## src/rtl/instr_fetch_decode.sv

```systemverilog
// Instruction fetch/decode front end.
// Owns the PC, reads the program ROM (registered read, 1-cycle latency), holds
// the returned word in an instruction register and presents its decoded fields
// to execute over a valid/ready handshake. Handles branch redirects and HALT.
//
// Build option: define IFD_ILLEGAL_TRAP_EN to trap on undefined opcodes (sticky
// illegal flag, fetch stops). Without it, undefined opcodes are skipped as NOPs
// and the illegal output is tied low.

module instr_fetch_decode #(
    parameter int unsigned M = 16,
    parameter int unsigned N = 8
) (
    input  logic         clk,
    input  logic         rst_n,
    input  logic         start,
    output logic         rom_rd,
    output logic [N-1:0] rom_addr,
    input  logic [M-1:0] rom_data,
    output logic         instr_valid,
    input  logic         ex_ready,
    output logic [3:0]   opcode,
    output logic [3:0]   dst_reg,
    output logic [3:0]   src_reg,
    output logic [7:0]   imm,
    output logic [N-1:0] instr_pc,
    input  logic         br_taken,
    input  logic [N-1:0] br_target,
    output logic         halted,
    output logic         illegal
);

    typedef enum logic [2:0] {
        StIdle,
        StFetch,
        StWait,
        StPresent,
        StHalt
    } state_e;

    localparam logic [3:0] OpMovRr  = 4'b0010;
    localparam logic [3:0] OpMovRi  = 4'b0011;
    localparam logic [3:0] OpAdd    = 4'b0100;
    localparam logic [3:0] OpSub    = 4'b0101;
    localparam logic [3:0] OpJz     = 4'b0110;
    localparam logic [3:0] OpRl     = 4'b0111;
    localparam logic [3:0] OpMovMr  = 4'b1000;
    localparam logic [3:0] OpHalt   = 4'b1111;

    state_e         state_q, state_d;
    logic [N-1:0]   pc_q, pc_d;
    logic [M-1:0]   ir_q, ir_d;
    logic [N-1:0]   instr_pc_q, instr_pc_d;
    logic [3:0]     fetched_op;

    // True for every opcode the execute stage understands (HALT included).
    function automatic logic opcode_defined(input logic [3:0] op);
        logic ok;
        ok = 1'b0;
        case (op)
            OpMovRr, OpMovRi, OpAdd, OpSub,
            OpJz, OpRl, OpMovMr, OpHalt: ok = 1'b1;
            default:                     ok = 1'b0;
        endcase
        return ok;
    endfunction

    // Opcode of the word arriving from the ROM (only meaningful in WAIT).
    assign fetched_op = rom_data[15:12];

`ifdef IFD_ILLEGAL_TRAP_EN
    logic illegal_q, illegal_d;
`endif

    // State, PC, IR and fetch-address registers.
    always_ff @(posedge clk or negedge rst_n) begin
        if (!rst_n) begin
            state_q    <= StIdle;
            pc_q       <= '0;
            ir_q       <= '0;
            instr_pc_q <= '0;
`ifdef IFD_ILLEGAL_TRAP_EN
            illegal_q  <= 1'b0;
`endif
        end else begin
            state_q    <= state_d;
            pc_q       <= pc_d;
            ir_q       <= ir_d;
            instr_pc_q <= instr_pc_d;
`ifdef IFD_ILLEGAL_TRAP_EN
            illegal_q  <= illegal_d;
`endif
        end
    end

    // Next-state logic: fetch sequencing, IR capture, decode and redirects.
    always_comb begin
        state_d    = state_q;
        pc_d       = pc_q;
        ir_d       = ir_q;
        instr_pc_d = instr_pc_q;
`ifdef IFD_ILLEGAL_TRAP_EN
        illegal_d  = illegal_q;
`endif
        unique case (state_q)
            StIdle: begin
                if (start) begin
                    state_d = StFetch;
                end
            end
            StFetch: begin
                state_d = StWait;
            end
            StWait: begin
                // ROM word is valid this cycle; the PC wraps modulo 2^N.
                ir_d       = rom_data;
                instr_pc_d = pc_q;
                pc_d       = pc_q + N'(1);
                if (fetched_op == OpHalt) begin
                    state_d = StHalt;
                end else if (opcode_defined(fetched_op)) begin
                    state_d = StPresent;
                end else begin
`ifdef IFD_ILLEGAL_TRAP_EN
                    illegal_d = 1'b1;
                    state_d   = StHalt;
`else
                    // Undefined opcode behaves as NOP: never presented.
                    state_d   = StFetch;
`endif
                end
            end
            StPresent: begin
                // br_taken only matters in the accept cycle.
                if (ex_ready) begin
                    if (br_taken) begin
                        pc_d = br_target;
                    end
                    state_d = StFetch;
                end
            end
            StHalt: begin
                state_d = StHalt;
            end
            default: begin
                state_d = StIdle;
            end
        endcase
    end

    assign rom_rd      = (state_q == StFetch);
    assign rom_addr    = pc_q;
    assign instr_valid = (state_q == StPresent);
    assign halted      = (state_q == StHalt);

    // Fields come straight from the IR, so they hold steady through stalls.
    assign opcode   = ir_q[15:12];
    assign dst_reg  = ir_q[11:8];
    assign src_reg  = ir_q[7:4];
    assign imm      = ir_q[7:0];
    assign instr_pc = instr_pc_q;

`ifdef IFD_ILLEGAL_TRAP_EN
    assign illegal = illegal_q;
`else
    assign illegal = 1'b0;
`endif

endmodule

```

## config.mk

```make
export PLATFORM = ihp-sg13g2
export DESIGN_NAME = instr_fetch_decode
export DESIGN_NICKNAME = d
export VERILOG_FILES = /design/src/rtl/instr_fetch_decode.sv
export SDC_FILE = /design/constraint.sdc
export NUM_CORES = 1
export LEC_CHECK = 0
export BUFFER_PORTS_ARGS = -buffer_cell sg13g2_buf_2
export CELL_PAD_IN_SITES_DETAIL_PLACEMENT = 0
export CELL_PAD_IN_SITES_GLOBAL_PLACEMENT = 2
export CORE_ASPECT_RATIO = 0.7
export CORE_MARGIN = 20
export CORE_UTILIZATION = 33
export DETAILED_ROUTE_END_ITERATION = 6
export PLACE_DENSITY_LB_ADDON = 0.1
export SYNTH_ARGS = -nofsm -noshare
export SYNTH_HDL_FRONTEND = slang
export SYNTH_SLANG_ARGS = --single-unit
```

## constraint.sdc

```tcl
create_clock -name clk -period 1.15 [get_ports clk]
set_input_delay 0.115 -clock clk [delete_from_list [all_inputs] [get_ports clk]]
set_output_delay 0.115 -clock clk [all_outputs]
set_load 0.03 [all_outputs]
```

==> out/qor.csv, run 1 <==
stage,metric,value,unit
outcome,status,completed,
pwr,power_frac_comb,41.9,%
logic_synthesis,synthCells,151,
die,start_util,35.4,%
logic_synthesis,synth.lib_cells_used.distinct,29,
timing,tightest_slew,0.250,ns
logic_synthesis,synthTopCellsByCount,"35 x dfrbpq_1, 25 x mux2_1, 10 x o21ai_1",
grt,first_global_vias,1417,
final_layout,finish.net_count,267,
place,dpl.hpwl,5670,µm
clock_tree,clk_latency,0.22,ns
critical_path,rr_startpoint,rom_addr[1]$_DFFE_PN0P_,
timing,fin_crit,1.03,ns
timing,rsz0062_at_grt,false,
pwr,p_leak,321,nW
critical_path,startpoint_type,flip-flop,
logic_synthesis,yosys_warnings,1,
logic_synthesis,synth-main-ff-cell,dfrbpq_1,
place,post-place-ws,0.117,ns
timing,setup_viol,0,
critical_path,reg2reg_depth,4,
detailed_routing,ant_nets,0,
pwr,swShare,33.4,%
clock_tree,cts_buffers,9,
logic_synthesis,avgSynthCellArea,20.3,µm²
die,tap_cells,0,
clock_tree,clockBufferDepth,2,
clock_tree,cts_tree,done,
logic_synthesis,synth.top_cell.area_share,55.9,%
logic_synthesis,synth_area_leader_cell,dfrbpq_1,
critical_path,cp-end-kind,flip-flop,
timing,hold_ws,0.0657,ns
pwr,clockPowerShare,10.3,%
die,die_x,155,µm
grt,grt_usage,5.11,%
clock_tree,clockRootBuffer,buf_4,
timing,slew_violations,0,
detailed_routing,drc,0,
grt,grt_max_degree,9,
grt,antenna_found_initial,0,
place,gp_congestion,0.546,
hold_path,hold_start,ex_ready,
timing,drv_fanout,0,
final_layout,syn2layout_area_growth,26.2,%
timing,tns,0,ns
detailed_routing,routed_wl,6810,µm
timing,clock_skew,0.00172,ns
critical_path,r2r_end,rom_addr[7]$_DFFE_PN0P_,
logic_synthesis,synth.most_common_cell,dfrbpq_1,
hold_path,worstHoldEndpoint,state_q[1]$_DFFE_PN0P_,
pwr,peakVddDrop,14200,µV
die,dieHeight,121,µm
die,rows,20,
detailed_routing,via_per_inst,5.54,
critical_path,critPathRequiredTime,1.25,ns
place,io_buffers,67,
logic_synthesis,ys_ff_latch,35,
timing,fin_ws,0.117,ns
grt,overflow,0,
final_layout,diodes,0,
die,coreArea,8670,µm²
critical_path,critPathKind,flip-flop to flip-flop,
detailed_routing,via_count,1334,
hold_path,worstHoldPathType,primary input to flip-flop,
final_layout,utilization,44.6,%
logic_synthesis,synth-seq-area-share,55.9,%
logic_synthesis,syn_area,3070,µm²
pwr,intPower,0.00381,W
timing,hold_viol,0,
critical_path,path_max_fanout,7,
timing,max_freq,968,MHz
die,pin_count,69,
clock_tree,ctsHoldBuffers,0,
detailed_routing,first_pass_iters,4,
detailed_routing,drt_iter0_drc,71,
logic_synthesis,syn_nets,180,
pwr,power.net_switching,0.00192,W
critical_path,r2r_slack,0.12,ns
flow_run,cap_violations,0,
pwr,p_per_area,1480,nW/µm²
detailed_routing,routedWlPerCell,28.2,µm
grt,grt_pass1_wl,10100,µm
die,dieArea,18700,µm²
clock_tree,cts.clk_slew.worst_paths,0.04,ns
final_layout,drive_gt1_share,36.9,%
timing,fin_crit_sh,89.8,%
logic_synthesis,synthTopCellsByArea,"dfrbpq_1 56%, mux2_1 15%, o21ai_1 3.0%",
critical_path,critical_path_arrival,1.13,ns
hold_path,worst_hold_path.num_cells,2,
timing,relSlewSlack,90.0,%
pwr,p_seq_share,47.8,%
clock_tree,cts.sinks,35,
clock_tree,htree_levels,3,
==> kinds of logic after synthesis <==
group,Yosys count,share of synthesized area (%)
and+or+nand+nor,43,13.3
DFF,35,55.9
AOI/OAI and AO/OA,26,9.05
muxes,25,14.8
buffers and inverters,21,6.75
other,1,0.237
==> how the worst max path moves through the flow <==
stage / depth (start not counted) / from / to
floorplan: 4 / rom_addr[2]$_DFFE_PN0P_ / rom_addr[7]$_DFFE_PN0P_
global placement: 4 / rom_addr[1]$_DFFE_PN0P_ / rom_addr[7]$_DFFE_PN0P_
detailed placement: 4 / rom_addr[1]$_DFFE_PN0P_ / rom_addr[7]$_DFFE_PN0P_
CTS: 5 / state_q[2]$_DFFE_PN0P_ / instr_valid
global route: 4 / rom_addr[1]$_DFFE_PN0P_ / rom_addr[7]$_DFFE_PN0P_
finish: 4 / rom_addr[1]$_DFFE_PN0P_ / rom_addr[7]$_DFFE_PN0P_
==> power groups by stage <==
stage	logic (W)	clock network [W]	registers (W)
after floorplan	0.00121	0	0.00321
after global placement	0.00240	0	0.00275
after detailed placement	0.00242	0	0.00276
after CTS	0.00243	0.000609	0.00275
after global routing	0.00260	0.000652	0.00280
final	0.00240	0.000587	0.00274
==> flip-flops by register name (all words and copies together) (netlist names) <==
signal	flops
instr_pc	8
rom_addr	8
ir_q	16
state_q	3
==> worst max-delay path, stage by stage (launching register included) <==
cell      delay (ns)
dfrbpq_1        0.26
and4_1          0.21
nand4_1         0.19
mux2_1          0.17
nor3_2          0.08
==> metrics by stage <==
| stage | total power [W] | area (µm²) | cells |
|---|---|---|---|
| CTS | 0.00579 | 3860 | 240 |
| floorplan | 0.00442 | 3070 | 151 |
| global route | 0.00605 | 3870 | 241 |
| global placement | 0.00515 | 3700 | 226 |
| finish | 0.00573 | 3870 | 241 |
| detailed placement | 0.00518 | 3700 | 226 |
==> per-layer routing <==
metal	wire length, µm	up-vias	track usage (%)
Metal5	0	-	0
Metal2	3460	588	12.4
Metal4	45	0	0
Metal1	-	733	-
Metal3	3300	13	8.56
==> timing repair <==
action,4_1_cts,5_1_grt
resized for setup,1,2
endpoints found under the hold margin,0,0
pin swaps,0,0
setup endpoints to repair,1,2
setup buffers,0,2
==> placed cells by master (no fill, tap or decap), types with 2 or more instances in the layout <==
cell / instances
a21o_1: 2
a21oi_1: 7
a221oi_1: 5
and2_1: 3
and3_1: 2
buf_1: 15
buf_2: 71
buf_4: 11
dfrbpq_1: 34
inv_1: 12
mux2_1: 25
nand2_1: 6
nand4_1: 3
nor2_1: 9
nor3_1: 7
nor3_2: 2
nor4_1: 2
o21ai_1: 10
or2_1: 4
==> cell type report <==
cell class	instances	area (µm²)
clock buffer	9	131
fill	533	4800
tie	1	7.26
inverter	8	45.4
multi-input combinational	94	1140
sequential	35	1720
timing repair buffer	89	806
clock inverter	5	27.2
No activity file was read; power rests on OpenSTA's default activity.
==> inputs of run 2 (changes only) <==
--- a/config.mk
+++ b/config.mk
@@ -10,7 +10,8 @@
 export CELL_PAD_IN_SITES_GLOBAL_PLACEMENT = 2
 export CORE_ASPECT_RATIO = 0.7
 export CORE_MARGIN = 20
-export CORE_UTILIZATION = 33
+export CORE_UTILIZATION = 34
+export CTS_BUF_LIST = sg13g2_buf_8
 export DETAILED_ROUTE_END_ITERATION = 6
 export PLACE_DENSITY_LB_ADDON = 0.1
 export SYNTH_ARGS = -nofsm -noshare
==> out/qor.csv, run 2 (synthesized netlist as in run 1, its figures left out) <==
stage,metric,value,unit,change
outcome,status,completed,,
die,dieArea,18300,µm²,-2.1%
timing,hold_viol,0,,unchanged
hold_path,hold_start,ex_ready,,
timing,relSlewSlack,90.0,%,about the same
place,place_area,3690,µm²,-0.25%
clock_tree,cts_tree,done,,
critical_path,cp-end-kind,output pin,,
critical_path,critPathKind,flip-flop to output pin,,
pwr,peakVddDrop,14800,µV,+4.8%
grt,grt_pass1_wl,10400,µm,+2.7%
die,coreArea,8560,µm²,-1.3%
grt,grt_usage,5.29,%,+0.17 points
final_layout,drive_gt1_share,36.4,%,-0.53 points
place,dpl.hpwl,5480,µm,-3.2%
critical_path,crit_path_cell_trace,buf_1 -> nand3b_1 -> buf_1 -> inv_1 -> buf_2,,
pwr,power.net_switching,0.00197,W,+2.8%
final_layout,syn2layout_area_growth,28.1,%,
detailed_routing,first_pass_iters,2,,-2
critical_path,r2r_slack,0.13,ns,about the same
critical_path,rr_startpoint,state_q[2]$_DFFE_PN0P_,,
critical_path,path_max_fanout,7,,unchanged
timing,fin_ws,0.104,ns,-0.0132 ns
clock_tree,cts.sinks,35,,unchanged
critical_path,crit_top_cell,buf_1,,
pwr,intPower,0.00410,W,+7.7%
timing,rsz0062_at_grt,false,,
die,start_util,35.8,%,+0.45 points
timing,tightest_slew,0.251,ns,+0.000536 ns
timing,max_freq,956,MHz,-1.3%
grt,grt_max_degree,9,,unchanged
critical_path,worstSetupEndpoint,instr_valid,,
final_layout,regMostFlops,ir_q,,
detailed_routing,routed_wl,6850,µm,+0.56%
detailed_routing,routedWlPerCell,28.6,µm,+1.4%
critical_path,critPathRequiredTime,1.03,ns,-0.22 ns
timing,fin_crit,1.05,ns,+0.0132 ns
flow_run,cap_violations,0,,unchanged
die,die_x,154,µm,-1.1%
final_layout,largest_reg_flops,16,,unchanged
place,io_buffers,67,,unchanged
detailed_routing,ant_nets,0,,unchanged
critical_path,critPathSlowestCell,dfrbpq_1,,
pwr,p_per_area,1550,nW/µm²,+4.5%
die,pin_count,69,,unchanged
critical_path,startpoint,state_q[2]$_DFFE_PN0P_,,
detailed_routing,drc,0,,unchanged
pwr,power_frac_comb,39.7,%,-2.2 points
final_layout,final_area,3930,µm²,+1.5%
clock_tree,postCtsSetupBuffers,0,,unchanged
critical_path,reg2reg_depth,5,,+1
die,dieHeight,119,µm,-0.99%
pwr,swShare,32.4,%,-1.0 points
critical_path,r2r_end,ir_q[5]$_DFFE_PN0P_,,
clock_tree,clockBufferDepth,2,,unchanged
timing,fin_crit_sh,91.0,%,+1.2 points
timing,slew_violations,0,,unchanged
timing,clock_skew,0.00391,ns,+0.00219 ns
critical_path,startpoint_type,flip-flop,,
grt,overflow,0,,unchanged
grt,first_global_vias,1494,,+5.4%
timing,drv_fanout,0,,unchanged
final_layout,final_common_cell,buf_2,,
place,post-place-ws,0.128,ns,+0.0106 ns
pwr,p_seq_share,45.0,%,-2.8 points
clock_tree,clockRootBuffer,buf_8,,
final_layout,final_cell_mix,"71 x buf_2, 35 x dfrbpq_1, 25 x mux2_1",,
pwr,p_leak,312,nW,-2.7%
final_layout,diodes,0,,unchanged
clock_tree,clk_latency,0.17,ns,-0.05 ns
final_layout,finish.net_count,265,,-0.75%
clock_tree,cts.clk_slew.worst_paths,0.03,ns,about the same
die,rows,20,,unchanged
critical_path,max_stage_delay,0.18,ns,-0.08 ns
timing,setup_viol,0,,unchanged
clock_tree,htree_levels,3,,unchanged
timing,tns,0,ns,unchanged
place,gp_congestion,0.531,,-2.7%
timing,hold_ws,0.107,ns,+0.0414 ns
grt,antenna_found_initial,0,,unchanged
die,tap_cells,0,,unchanged
critical_path,critical_path_arrival,0.93,ns,-0.20 ns
pwr,power,0.00607,W,+6.0%
clock_tree,cts_buffers,9,,unchanged
pwr,clockPowerShare,15.3,%,+5.0 points
detailed_routing,via_per_inst,5.61,,+1.3%
detailed_routing,via_count,1340,,+0.45%
clock_tree,ctsHoldBuffers,0,,unchanged
hold_path,worstHoldPathType,primary input to flip-flop,,
detailed_routing,drt_iter0_drc,51,,-28%
## run 2: critical path, delay by kind of cell (launching register included)
family	cells	cell delay, ns
DFF	1	0.18
buffers and inverters	4	0.46
and+or+nand+nor	1	0.11
## run 2: timing repair
item,in CTS,in global routing
setup endpoints to repair,0,1
gates resized for setup,0,1
hold endpoints to repair,0,0
## run 2: per-layer routing
layer / routed length, µm / global-route usage (%)
Metal4: 14 / 0
Metal5: 0 / 0
Metal2: 3510 / 12.7
Metal3: 3320 / 8.93
## run 2: layout make-up
cell class / count / area (µm²)
tie: 1 / 7.26
inverter: 8 / 45.4
clock buffer: 9 / 212
timing repair buffer: 87 / 784
sequential: 35 / 1710
multi-input combinational: 94 / 1140
fill: 531 / 4640
clock inverter: 5 / 27.2
## run 2: per-stage QoR
stage / utilization, % / cells
6_report: 45.9 / 239
2_1_floorplan: - / 151
5_1_grt: 45.9 / 239
3_3_place_gp: 43.1 / 225
3_5_place_dp: 43.1 / 225
4_1_cts: 45.8 / 239
## run 2: how the worst min path moves through the flow
stage	endpoint	slack, ns	cells after the start
floorplan	state_q[1]$_DFFE_PN0P_	0.20	1
global placement	state_q[0]$_DFFE_PN0P_	0.29	3
detailed placement	state_q[1]$_DFFE_PN0P_	0.28	2
CTS	state_q[1]$_DFFE_PN0P_	0.10	2
global route	state_q[1]$_DFFE_PN0P_	0.11	2
finish	state_q[1]$_DFFE_PN0P_	0.11	2
## run 2: power groups by stage
stage	sequential [W]	clock, W	combinational, W
5_1_grt	0.00279	0.00101	0.00261
3_5_place_dp	0.00275	0	0.00245
6_report	0.00273	0.000931	0.00241
4_1_cts	0.00275	0.000954	0.00245
2_1_floorplan	0.00321	0	0.00121
3_3_place_gp	0.00274	0	0.00243
==> inputs of run 3 (changes only) <==
--- a/config.mk
+++ b/config.mk
@@ -5,7 +5,7 @@
 export SDC_FILE = /design/constraint.sdc
 export NUM_CORES = 1
 export LEC_CHECK = 0
-export BUFFER_PORTS_ARGS = -buffer_cell sg13g2_buf_2
+export BUFFER_PORTS_ARGS = -buffer_cell sg13g2_buf_1
 export CELL_PAD_IN_SITES_DETAIL_PLACEMENT = 0
 export CELL_PAD_IN_SITES_GLOBAL_PLACEMENT = 2
 export CORE_ASPECT_RATIO = 0.7
==> out/qor.csv, run 3 (synthesized netlist as in run 1, its figures left out) <==
stage,metric,value,unit,change
outcome,status,completed,,
detailed_routing,routed_wl,6780,µm,-0.96%
detailed_routing,ant_nets,0,,unchanged
timing,max_freq,966,MHz,+1.1%
timing,clock_skew,0.00203,ns,-0.00188 ns
place,io_buffers,67,,unchanged
hold_path,worstHoldPathType,primary input to flip-flop,,
critical_path,path_max_fanout,8,,+1
critical_path,critPathRequiredTime,1.03,ns,about the same
critical_path,startpoint_type,flip-flop,,
timing,fin_crit_sh,90.0,%,-0.99 points
final_layout,final_area,3800,µm²,-3.2%
clock_tree,cts.sinks,35,,unchanged
final_layout,largest_reg_flops,16,,unchanged
grt,grt_usage,5.35,%,+0.066 points
die,die_x,154,µm,unchanged
timing,fin_crit,1.03,ns,-0.0114 ns
timing,slew_violations,0,,unchanged
clock_tree,cts.clk_slew.worst_paths,0.03,ns,about the same
detailed_routing,via_per_inst,5.64,,+0.62%
timing,setup_viol,0,,unchanged
timing,drv_fanout,0,,unchanged
final_layout,regMostFlops,ir_q,,
final_layout,final_common_cell,buf_1,,
timing,tightest_slew,0.246,ns,-0.00449 ns
clock_tree,htree_levels,3,,unchanged
pwr,p_per_area,1560,nW/µm²,+0.57%
pwr,p_leak,312,nW,+0.14%
timing,hold_ws,0.112,ns,+0.00473 ns
timing,hold_viol,0,,unchanged
flow_run,cap_violations,0,,unchanged
place,dpl.hpwl,5450,µm,-0.68%
detailed_routing,drc,0,,unchanged
final_layout,drive_gt1_share,10.0,%,-26 points
critical_path,critPathKind,flip-flop to output pin,,
place,place_area,3550,µm²,-3.7%
die,rows,20,,unchanged
die,pin_count,69,,unchanged
final_layout,diodes,0,,unchanged
grt,first_global_vias,1573,,+5.3%
grt,grt_pass1_wl,10600,µm,+2.2%
detailed_routing,drt_iter0_drc,63,,+24%
grt,grt_max_degree,9,,unchanged
final_layout,final_cell_mix,"79 x buf_1, 35 x dfrbpq_1, 25 x mux2_1",,
clock_tree,clk_latency,0.17,ns,about the same
grt,antenna_found_initial,0,,unchanged
timing,tns,0,ns,unchanged
die,tap_cells,0,,unchanged
timing,rsz0062_at_grt,false,,
die,dieHeight,119,µm,unchanged
die,dieArea,18300,µm²,unchanged
timing,relSlewSlack,90.2,%,+0.18 points
detailed_routing,routedWlPerCell,28.3,µm,-1.4%
clock_tree,clockRootBuffer,buf_8,,
clock_tree,cts_buffers,9,,unchanged
place,gp_congestion,0.526,,-1.0%
detailed_routing,via_count,1354,,+1.0%
final_layout,utilization,44.4,%,-1.5 points
detailed_routing,first_pass_iters,4,,+2
final_layout,nFillCells,545,,+2.6%
clock_tree,clockBufferDepth,2,,unchanged
critical_path,cp-end-kind,output pin,,
final_layout,syn2layout_area_growth,24.0,%,
final_layout,finish.net_count,266,,+0.38%
clock_tree,ctsHoldBuffers,0,,unchanged
die,start_util,35.8,%,unchanged
grt,overflow,0,,unchanged
critical_path,critical_path_arrival,0.92,ns,about the same
pwr,peakVddDrop,21100,µV,+42%
clock_tree,cts_tree,done,,
die,coreArea,8560,µm²,unchanged
run 3: cell types whose count changed in the layout (fill, tap and decap cells not counted), sizes merged:
cell  delta
buf      +1
run 3: final timing paths:
check / start / end / slack (ns) / cells after the start
max in group asynchronous: rst_n / ir_q[12]$_DFFE_PN0P_ / 0.53 / 3
max: state_q[0]$_DFFE_PN0P_ / rom_rd / 0.12 / 4
min reg2reg: instr_pc[1]$_DFFE_PN0P_ / instr_pc[1]$_DFFE_PN0P_ / 0.31 / 1
min in group asynchronous: rst_n / ir_q[3]$_DFFE_PN0P_ / 0.25 / 1
max reg2reg: state_q[2]$_DFFE_PN0P_ / rom_addr[4]$_DFFE_PN0P_ / 0.12 / 6
min: start / state_q[0]$_DFFE_PN0P_ / 0.11 / 3
run 3: per-stage QoR:
step	cells	setup slack [ns]	power (W)
after CTS	240	0.0217	0.00597
after floorplan	151	0.134	0.00442
after global placement	226	0.112	0.00499
after detailed placement	226	0.0409	0.00502
after global routing	240	0.00304	0.00626
final	240	0.115	0.00591
run 3: where the power goes:
part	internal [W]	switching (W)
Sequential	0.00247	0.000267
Clock	0.000586	0.000340
Combinational	0.000894	0.00136
Total	0.00395	0.00196
run 3: final cells by class:
class | instances | area, µm² | area share, %
clock buffer | 9 | 212 | 5.58
clock inverter | 5 | 27.2 | 0.716
inverter | 8 | 45.4 | 1.19
multi-input combinational | 94 | 1140 | 30.0
sequential | 35 | 1710 | 45.1
tie | 1 | 7.26 | 0.191
timing repair buffer | 88 | 655 | 17.2
run 3: layer usage:
metal / wire length [µm] / vias to the layer above / GRT usage, %
Metal1: - / 736 / -
Metal2: 3470 / 616 / 12.9
Metal5: 0 / - / 0
Metal3: 3300 / 2 / 8.98
Metal4: 3 / 0 / 0
run 3: repair_timing:
item / 4_1_cts / 5_1_grt
setup buffers: 0 / 0
resized for setup: 0 / 6
endpoints found under the setup margin: 0 / 27
run 3: critical path: stages, from the launching register on:
cell and delay (ns):
dfrbpq_1 0.27, buf_2 0.15, inv_2 0.07, nor3_1 0.12, buf_2 0.14
